<file path="src/rtl/rvfi_trk_pkg.sv">
// Shared types for the RVFI commit tracker: slot and packet layouts, halt FSM
// states, and the RV32I opcodes needed to decide which source registers exist.
package rvfi_trk_pkg;

    localparam int TRK_XLEN = 32;

    localparam logic [6:0] OP_LUI   = 7'b0110111;
    localparam logic [6:0] OP_AUIPC = 7'b0010111;
    localparam logic [6:0] OP_JAL   = 7'b1101111;
    localparam logic [6:0] OP_JALR  = 7'b1100111;
    localparam logic [6:0] OP_LOAD  = 7'b0000011;
    localparam logic [6:0] OP_IMM   = 7'b0010011;

    typedef enum logic [1:0] {
        ST_RUN,
        ST_HALT_PEND,
        ST_HALTED
    } halt_state_e;

    typedef struct packed {
        logic                valid;
        logic [31:0]         inst;
        logic [TRK_XLEN-1:0] pc;
        logic [TRK_XLEN-1:0] rs1_rdata;
        logic [TRK_XLEN-1:0] rs2_rdata;
        logic [TRK_XLEN-1:0] mem_wdata;
        logic [TRK_XLEN-1:0] mem_addr;
        logic [3:0]          mem_wmask;
        logic [3:0]          mem_rmask;
    } rvfi_slot_t;

    typedef struct packed {
        logic [31:0]         inst;
        logic [TRK_XLEN-1:0] pc_rdata;
        logic [4:0]          rs1_addr;
        logic [4:0]          rs2_addr;
        logic [TRK_XLEN-1:0] rs1_rdata;
        logic [TRK_XLEN-1:0] rs2_rdata;
        logic [4:0]          rd_addr;
        logic [TRK_XLEN-1:0] rd_wdata;
        logic [TRK_XLEN-1:0] mem_addr;
        logic [3:0]          mem_rmask;
        logic [3:0]          mem_wmask;
        logic [TRK_XLEN-1:0] mem_wdata;
        logic [TRK_XLEN-1:0] mem_rdata;
    } rvfi_pkt_t;

    function automatic logic has_rs1(input logic [6:0] op);
        return !(op == OP_LUI || op == OP_AUIPC || op == OP_JAL);
    endfunction

    function automatic logic has_rs2(input logic [6:0] op);
        return has_rs1(op) && !(op == OP_IMM || op == OP_LOAD || op == OP_JALR);
    endfunction

endpackage

</file>
<file path="src/rtl/rvfi_slot_pipe.sv">
// DEPTH-slot shadow of the core pipeline (slot 0 = EX, last slot = WB); picks up
// operand values and store data as instructions pass the stages that know them.
module rvfi_slot_pipe
    import rvfi_trk_pkg::*;
#(
    parameter int XLEN     = 32,
    parameter int DEPTH    = 4,
    parameter int RS_IDX   = 0,
    parameter int MEMW_IDX = 1
) (
    input  logic             clk,
    input  logic             rst,
    input  logic             advance,
    input  logic [DEPTH-1:0] flush_mask,
    input  logic             id_valid,
    input  logic [31:0]      id_inst,
    input  logic [XLEN-1:0]  id_pc,
    input  logic [XLEN-1:0]  ex_rs1_rdata,
    input  logic [XLEN-1:0]  ex_rs2_rdata,
    input  logic [XLEN-1:0]  mem_wdata,
    input  logic [XLEN-1:0]  mem_addr,
    input  logic [3:0]       mem_wmask,
    input  logic [3:0]       mem_rmask,
    output rvfi_slot_t       tail
);

    rvfi_slot_t slots     [DEPTH];
    rvfi_slot_t slots_nxt [DEPTH];

    always_comb begin
        for (int i = 0; i < DEPTH; i++) begin
            slots_nxt[i]       = slots[i];
            slots_nxt[i].valid = slots[i].valid & ~flush_mask[i];
        end
        if (advance) begin
            slots_nxt[0]       = '0;
            slots_nxt[0].valid = id_valid & ~flush_mask[0];
            slots_nxt[0].inst  = id_inst;
            slots_nxt[0].pc    = id_pc;
            // a flushed source slot still shifts, but as a bubble
            for (int i = 1; i < DEPTH; i++) begin
                slots_nxt[i]       = slots[i-1];
                slots_nxt[i].valid = slots[i-1].valid & ~flush_mask[i-1];
                if (i == RS_IDX + 1) begin
                    slots_nxt[i].rs1_rdata = ex_rs1_rdata;
                    slots_nxt[i].rs2_rdata = ex_rs2_rdata;
                end
                if (i == MEMW_IDX + 1) begin
                    slots_nxt[i].mem_wdata = mem_wdata;
                    slots_nxt[i].mem_addr  = mem_addr & {{(XLEN-2){1'b1}}, 2'b00};
                    slots_nxt[i].mem_wmask = mem_wmask;
                    slots_nxt[i].mem_rmask = mem_rmask;
                end
            end
        end
    end

    always_ff @(posedge clk) begin
        for (int i = 0; i < DEPTH; i++) begin
            if (rst) slots[i] <= '0;
            else     slots[i] <= slots_nxt[i];
        end
    end

    assign tail = slots[DEPTH-1];

endmodule

</file>
<file path="src/rtl/rvfi_commit_tracker.sv">
// Builds RVFI packets from the shadow pipeline; each retirement is parked until
// the next real one so pc_wdata is the architectural next PC.
//   state        | meaning
//   ST_RUN       | normal operation, retirements accepted
//   ST_HALT_PEND | halting instruction in hold, emit it with rvfi_halt next
//   ST_HALTED    | final commit done, retirements ignored until reset
module rvfi_commit_tracker
    import rvfi_trk_pkg::*;
#(
    parameter int XLEN     = 32,
    parameter int DEPTH    = 4,
    parameter int RS_IDX   = 0,
    parameter int MEMW_IDX = 1,
    parameter int ORDER_W  = 64
) (
    input  logic               clk,
    input  logic               rst,
    input  logic               advance,
    input  logic [DEPTH-1:0]   flush_mask,
    input  logic               id_valid,
    input  logic [31:0]        id_inst,
    input  logic [XLEN-1:0]    id_pc,
    input  logic [XLEN-1:0]    ex_rs1_rdata,
    input  logic [XLEN-1:0]    ex_rs2_rdata,
    input  logic [XLEN-1:0]    mem_wdata,
    input  logic [3:0]         mem_wmask,
    input  logic [3:0]         mem_rmask,
    input  logic [XLEN-1:0]    mem_addr,
    input  logic [4:0]         wb_rd_addr,
    input  logic [XLEN-1:0]    wb_rd_wdata,
    input  logic               wb_load_regfile,
    input  logic [XLEN-1:0]    wb_mem_rdata,
    input  logic               wb_halt,
    output logic               rvfi_valid,
    output logic [ORDER_W-1:0] rvfi_order,
    output logic [31:0]        rvfi_inst,
    output logic [XLEN-1:0]    rvfi_pc_rdata,
    output logic [XLEN-1:0]    rvfi_pc_wdata,
    output logic [XLEN-1:0]    rvfi_rs1_rdata,
    output logic [XLEN-1:0]    rvfi_rs2_rdata,
    output logic [XLEN-1:0]    rvfi_rd_wdata,
    output logic [XLEN-1:0]    rvfi_mem_addr,
    output logic [XLEN-1:0]    rvfi_mem_wdata,
    output logic [XLEN-1:0]    rvfi_mem_rdata,
    output logic [4:0]         rvfi_rs1_addr,
    output logic [4:0]         rvfi_rs2_addr,
    output logic [4:0]         rvfi_rd_addr,
    output logic [3:0]         rvfi_mem_rmask,
    output logic [3:0]         rvfi_mem_wmask,
    output logic               rvfi_halt
);

    rvfi_slot_t         tail;
    halt_state_e        state, state_nxt;
    logic               retire;
    rvfi_pkt_t          r_pkt, hold_pkt, out_pkt;
    logic               hold_valid;
    logic [ORDER_W-1:0] order_cnt;

    rvfi_slot_pipe #(
        .XLEN(XLEN), .DEPTH(DEPTH), .RS_IDX(RS_IDX), .MEMW_IDX(MEMW_IDX)
    ) u_pipe (
        .clk(clk), .rst(rst), .advance(advance), .flush_mask(flush_mask),
        .id_valid(id_valid), .id_inst(id_inst), .id_pc(id_pc),
        .ex_rs1_rdata(ex_rs1_rdata), .ex_rs2_rdata(ex_rs2_rdata),
        .mem_wdata(mem_wdata), .mem_addr(mem_addr),
        .mem_wmask(mem_wmask), .mem_rmask(mem_rmask),
        .tail(tail)
    );

    assign retire = advance & tail.valid & ~flush_mask[DEPTH-1] & (state == ST_RUN);

    always_comb begin
        r_pkt           = '0;
        r_pkt.inst      = tail.inst;
        r_pkt.pc_rdata  = tail.pc;
        if (has_rs1(tail.inst[6:0])) r_pkt.rs1_addr = tail.inst[19:15];
        if (has_rs2(tail.inst[6:0])) r_pkt.rs2_addr = tail.inst[24:20];
        if (r_pkt.rs1_addr != 5'd0)  r_pkt.rs1_rdata = tail.rs1_rdata;
        if (r_pkt.rs2_addr != 5'd0)  r_pkt.rs2_rdata = tail.rs2_rdata;
        // no regfile write means no architectural destination
        if (wb_load_regfile)         r_pkt.rd_addr = wb_rd_addr;
        if (r_pkt.rd_addr != 5'd0)   r_pkt.rd_wdata = wb_rd_wdata;
        r_pkt.mem_addr  = tail.mem_addr;
        r_pkt.mem_rmask = tail.mem_rmask;
        r_pkt.mem_wmask = tail.mem_wmask;
        r_pkt.mem_wdata = tail.mem_wdata;
        r_pkt.mem_rdata = wb_mem_rdata;
    end

    always_comb begin
        state_nxt = state;
        case (state)
            ST_RUN:       if (retire && wb_halt) state_nxt = ST_HALT_PEND;
            ST_HALT_PEND: state_nxt = ST_HALTED;
            default:      state_nxt = state;
        endcase
    end

    always_ff @(posedge clk) begin
        if (rst) state <= ST_RUN;
        else     state <= state_nxt;
    end

    always_ff @(posedge clk) begin
        if (rst) begin
            hold_valid    <= 1'b0;
            hold_pkt      <= '0;
            order_cnt     <= '0;
            out_pkt       <= '0;
            rvfi_valid    <= 1'b0;
            rvfi_halt     <= 1'b0;
            rvfi_order    <= '0;
            rvfi_pc_wdata <= '0;
        end else begin
            rvfi_valid <= 1'b0;
            rvfi_halt  <= 1'b0;
            if (retire) begin
                if (hold_valid) begin
                    out_pkt       <= hold_pkt;
                    rvfi_pc_wdata <= r_pkt.pc_rdata;
                    rvfi_order    <= order_cnt;
                    rvfi_valid    <= 1'b1;
                    order_cnt     <= order_cnt + 1'b1;
                end
                hold_pkt   <= r_pkt;
                hold_valid <= 1'b1;
            end else if (state == ST_HALT_PEND) begin
                // a self-targeting jump is its own successor
                out_pkt       <= hold_pkt;
                rvfi_pc_wdata <= hold_pkt.pc_rdata;
                rvfi_order    <= order_cnt;
                rvfi_valid    <= 1'b1;
                rvfi_halt     <= 1'b1;
                order_cnt     <= order_cnt + 1'b1;
                hold_valid    <= 1'b0;
            end
        end
    end

    assign rvfi_inst      = out_pkt.inst;
    assign rvfi_pc_rdata  = out_pkt.pc_rdata;
    assign rvfi_rs1_addr  = out_pkt.rs1_addr;
    assign rvfi_rs2_addr  = out_pkt.rs2_addr;
    assign rvfi_rs1_rdata = out_pkt.rs1_rdata;
    assign rvfi_rs2_rdata = out_pkt.rs2_rdata;
    assign rvfi_rd_addr   = out_pkt.rd_addr;
    assign rvfi_rd_wdata  = out_pkt.rd_wdata;
    assign rvfi_mem_addr  = out_pkt.mem_addr;
    assign rvfi_mem_rmask = out_pkt.mem_rmask;
    assign rvfi_mem_wmask = out_pkt.mem_wmask;
    assign rvfi_mem_wdata = out_pkt.mem_wdata;
    assign rvfi_mem_rdata = out_pkt.mem_rdata;

endmodule

</file>
<file path="config.mk">
export PLATFORM = ihp-sg13g2
export DESIGN_NAME = rvfi_commit_tracker
export DESIGN_NICKNAME = d
export VERILOG_FILES = /design/src/rtl/rvfi_trk_pkg.sv /design/src/rtl/rvfi_slot_pipe.sv /design/src/rtl/rvfi_commit_tracker.sv
export SDC_FILE = /design/constraint.sdc
export NUM_CORES = 2
export LEC_CHECK = 0
export ABC_AREA = 1
export BUFFER_PORTS_ARGS = -buffer_cell sg13g2_buf_2
export CAP_MARGIN = 25
export CORE_MARGIN = 35
export CORE_UTILIZATION = 45
export CTS_CLUSTER_DIAMETER = 50
export DETAILED_ROUTE_END_ITERATION = 10
export GPL_TIMING_DRIVEN = 0
export PLACE_DENSITY_LB_ADDON = 0.25
export SYNTH_ARGS = -nofsm -noshare
export SYNTH_HDL_FRONTEND = slang
export SYNTH_SLANG_ARGS = --single-unit
export TNS_END_PERCENT = 10
</file>
<file path="constraint.sdc">
create_clock -name clk -period 2.55 [get_ports clk]
set_input_delay 0 -clock clk [delete_from_list [all_inputs] [get_ports clk]]
set_output_delay 0 -clock clk [all_outputs]
set_load 0.1 [all_outputs]
</file>
# Word level (Yosys, flattened, before mapping)
# Memories as Yosys holds them, arrays and structs flattened.
# Index checks and enable logic that the tools add are counted.
# word_totals
output_inout_bits,377
mem_bits_rw,804
regBits,723
n_memories,1
elab_cells,110
# classes
n_bitwise,16
n_addsub,1
n_reduce_logical,17
n_eq_ne,9
n_mux,33
# mem_list
name,depth,word_bits,read_ports,rd_clocked_by_memory_dff,write_ports,line,text
u_pipe.slots,4,201,4,0,4,rvfi_slot_pipe.sv:27,rvfi_slot_t slots [DEPTH];
# op_table
op,n
$mux 279,3
$mux 201,4
$mux 804,1
$mux 64,6
$mux 32,6
$add 64x1->64 const B,1
$mux 5,3
$reduce_bool 5->1,3
$eq 7x5->1 const B,2
$eq 7x7->1 const B,2
$and 1x1->1,8
$mux 1,8
$eq 7x2->1 const B,1
$eq 7x6->1 const B,1
$logic_or 1x1->1,4
$ne 2x1->1 const B,2
$not 1->1,4
$or 1x1->1,4
$pmux 2 s2,1
$reduce_and 2->1,2
$reduce_bool 2->1,2
$eq 2x1->1 const B,1
$logic_and 1x1->1,2
$logic_not 1->1,2
3 further kinds,3

# Longest topological paths before layout
# depth
depth_word,8
depth_mapped,17

# Modules after synthesis
# Synthesis repeated with hierarchy kept, for this count alone.
# unflattened
hier_cells,5691
area_unflattened_um2,103331.9
# by_module_without_submodules
mod,instances,cells_per_inst,seq_area_each_um2,area_per_inst_um2
rvfi_commit_tracker,1,3106,35418.9,55001.7
rvfi_slot_pipe,1,2585,29001.4,48330.2

# Least setup slack after synthesis
# OpenSTA, ideal clock, no wires.
# synth_timing
kind,register -> register
from,register order_cnt[9]
to,register order_cnt[36]
setup_slack_ns,1.129
t_arrival_ns,1.296
setup_ns,0.125
stages_incl_launch_ff,16
synth_period_minus_slack_ns,1.421
required_ns,2.425
cell_sequence,dfrbpq_1 > buf_8 > nand2_1 > nor2_1 > nand2_1 > nor2_2 > nand3_1 > buf_4 > nor3_2 > nand3_1 > nor2_2 > nand2_2 > nor2_2 > nand2_2 > nor2b_2 > nor3_2
# synth_via
elab_chain_len,3
# synth_rtl
element,line,text
from (decl),rvfi_commit_tracker.sv:58,logic [ORDER_W-1:0] order_cnt;
from (signal assigned),rvfi_commit_tracker.sv:124,order_cnt <= order_cnt + 1'b1;
from (signal assigned),rvfi_commit_tracker.sv:135,order_cnt <= order_cnt + 1'b1;
$add 64x1->64 *,"rvfi_commit_tracker.sv:124, rvfi_commit_tracker.sv:135",
$mux 64 (on tied branches),"rvfi_commit_tracker.sv:128, rvfi_commit_tracker.sv:119",
$mux 64 *,rvfi_commit_tracker.sv:118,if (retire) begin
# Every way passes the cells marked *; elsewhere a longest branch is shown, timed or not. The select of a mux whose other input is x is not followed.
# A chain may end at the register's enable or synchronous reset.

==> results.md <==
* Crit. End Element: flop
* Crit path cell chain: dlygate4sd3_1 > buf_2 > inv_1 > nor2_1 > buf_1 > buf_1 > buf_1 > buf_1 > buf_1 > buf_1 > buf_1 > nand2_1 > o21ai_1
* Worst skew pair latency at 0.44 ns
* Kind of critical path: in -> reg
* Seq/Total Area, Yosys at 66.2%
* Synth-to-layout area growth at 39.3%
* Startpoint type of the worst setup path: primary input
* I/O Buffers at 650
* Max-fanout violation count at 1
* Final Wtd Congestion at 0.591
* Final #Nets at 8773
* Critical Path Max Stage Delay at 0.54 ns
* Buf/Inv on CP at 10
* Register bit count reported by yosys at 1311
* WL final at 265000 um
* DR DRC count at 0
* Initial antenna violation count at 7
* First-pass GRT wire length at 366000 um
* Status: finished with violations
* Pwr dens at 391 mW/mm^2
* Achievable frequency at 423 MHz
* Initial DRC count at 2521
* Slew headroom at 75.3%
* # H-tree levels at 5
* Post-Syn Instances at 5490
* Clock Sink Count at 1311
* Max-cap violations at 0
* Pin count of the biggest net entering global routing at 17
* Final setup viols at 0
* DP HPWL at 203000 um
* Vias at 45500
* Via/cell ratio at 5.29
* Hold WC Path Type: in -> reg
* Library cells used by synthesis at 29
* Avg Inst Size Synth at 17.7 um^2
* DRT Metal2 WL at 133000 um
* WL/cell at 30.8 um
* Clk_skew at 0.0262 ns
* Ys Warns at 1
* Gr ovfl total at 0
* Worst Path Required at 2.85 ns
* Top layer used by detailed routing: Metal5
* Final Hold Viols at 0
* Placeable Area at 0.214 mm^2
* Site Rows at 122
* Period utilization at 92.6%
* Io pins at 656
* Worst EP arrival at 2.66 ns
* Root Driver: buf_16
* Metal4 wire len at 9880 um
* Crit-path leading delay family: buffers and inverters
* Metal3 WL at 121000 um
* Die area at 0.285 mm^2
* Chip width at 534 um
* Final slew viol count at 0
* Static leakage at 5900 nW
* Initial DRT Pass Iterations at 5
* Largest fanout on the critical path at 8
* VDD IR max at 18800 uV
* Clock transition at the registers of the reported paths at 0.02 ns
* Failing checks: fanout limit
* Total track usage at 11.3%
* Design Power at 52.8 mW
* Mapped Area at 0.0970 mm^2
* CTS buffer count at 246
* Crit path time final at 2.36 ns
* TritonCTS clock tree: done
* CP most frequent cell: buf_1
* Least-Margin Pin Slew at 0.620 ns
* RSZ-0062 raised after global routing: no
* Tap cells at 0
* Share of layout cells above drive strength 1 at 12.0%
* Critical-path top delay cell: buf_1
* Longest Clk Path Bufs at 4
* Remaining antenna violation count at 0
* Initial Util at 45.3%
* Final Util at 63.2%
* Top FF cell, synth: dfrbpq_1
* Vias in the first global route at 45700
* Die Y at 534 um
* Most frequent cells in the layout: 1311 x dfrbpq_1, 1311 x tiehi, 1247 x o21ai_1, 883 x inv_1, 724 x buf_1
flip-flops by register name, summed over array words and instances, names as in the netlist, 64 cells and up:
register and cells:
u_pipe.slots 592, hold_pkt 277, rvfi_order 64, order_cnt 64
synthesized netlist by cell type (3+ instances only):
library cell	number	share of area, %
a21oi_1	648	6.1
and2_1	7	0.065
buf_1	386	2.9
buf_2	3	0.028
dfrbpq_1	1311	66
inv_1	851	4.8
nand2_1	713	5.3
nand2_2	8	0.090
nand2b_1	34	0.32
nand3_1	16	0.15
nand4_1	9	0.10
nor2_1	151	1.1
nor2_2	7	0.079
nor2b_1	10	0.094
nor2b_2	7	0.092
nor3_1	55	0.51
nor3_2	9	0.15
nor4_1	4	0.045
o21ai_1	1247	12
tightest hold or removal path: cells and delay by family:
| family | cells | cell delay [ns] |
|---|---|---|
| buffers and inverters | 2 | 0.44 |
| AND/OR/NAND/NOR | 1 | 0.05 |
| AO/OA/AOI/OAI | 1 | 0.04 |
worst paths after layout:
| check | startpoint | end | slack [ns] | cells past startpoint |
|---|---|---|---|---|
| setup / recovery | advance | u_pipe.slots[0][186] | 0.19 | 13 |
| hold / removal | mem_wdata[13] | u_pipe.slots[2][53] | 0.14 | 4 |
| setup reg to reg | state[1] | rvfi_rd_wdata[28] | 0.19 | 13 |
| hold reg to reg | u_pipe.slots[1][130] | u_pipe.slots[2][130] | 0.28 | 2 |
where the power goes:
group	switching, mW	total (mW)	internal, mW
Clock	7.11	22.8	15.7
Combinational	1.06	1.75	0.687
Sequential	0.0772	28.3	28.3
Total	8.24	52.8	44.6
what timing repair did:
item	in CTS	in global routing
setup buffers	0	2
pin swaps	0	2
endpoints found under the setup margin	229	182
gates resized for setup	7	14
hold buffers	310	130
cloned	0	0
hold endpoints to repair	277	130
cells by family (layout without fill, tap and decap cells):
| kind of cell | after synthesis | count (layout) | share of synthesized area (%) |
|---|---|---|---|
| AND/OR/NAND/NOR | 1034 | 1034 | 8.21 |
| AO/OA/AOI/OAI | 1898 | 1898 | 17.8 |
| buffers and inverters | 1245 | 3049 | 7.76 |
| flip-flops | 1311 | 1311 | 66.2 |
| other | 2 | 1314 | 0.0150 |
metrics by stage:
| stage | std cells | TNS [ns] | area, um^2 | hold slack, ns | setup slack, ns |
|---|---|---|---|---|---|
| 4_1_cts | 8471 | 0 | 133000 | 0.00106 | 0.00446 |
| 2_1_floorplan | 6801 | 0 | 106000 | 0.0607 | 1.13 |
| 3_3_place_gp | 7451 | 0 | 112000 | 0.137 | 0.108 |
| 5_1_grt | 8606 | 0 | 135000 | -0.00999 | 0.00607 |
| 6_report | 8606 | 0 | 135000 | 0.144 | 0.188 |
| 3_5_place_dp | 7802 | -58.29 | 115000 | 0.146 | -0.608 |
per-layer routing:
layer   global-route usage (%)  vias up
Metal1                       -    23600
Metal2                    26.0    20600
Metal3                    19.2     1210
Metal4                   0.377       70
Metal5                   0.107        -
layout make-up:
class | count | area [um^2]
multi-input cells | 2932 | 25200
fillers | 10300 | 78700
clock inverters | 76 | 533
tie cells | 1313 | 9530
inverters | 853 | 4650
plain buffers | 392 | 2900
flip-flops and latches | 1311 | 64200
clock buffers | 283 | 12400
repair buffers | 1445 | 15700
diodes | 1 | 5.44
No activity file was read; power rests on OpenSTA's default activity.
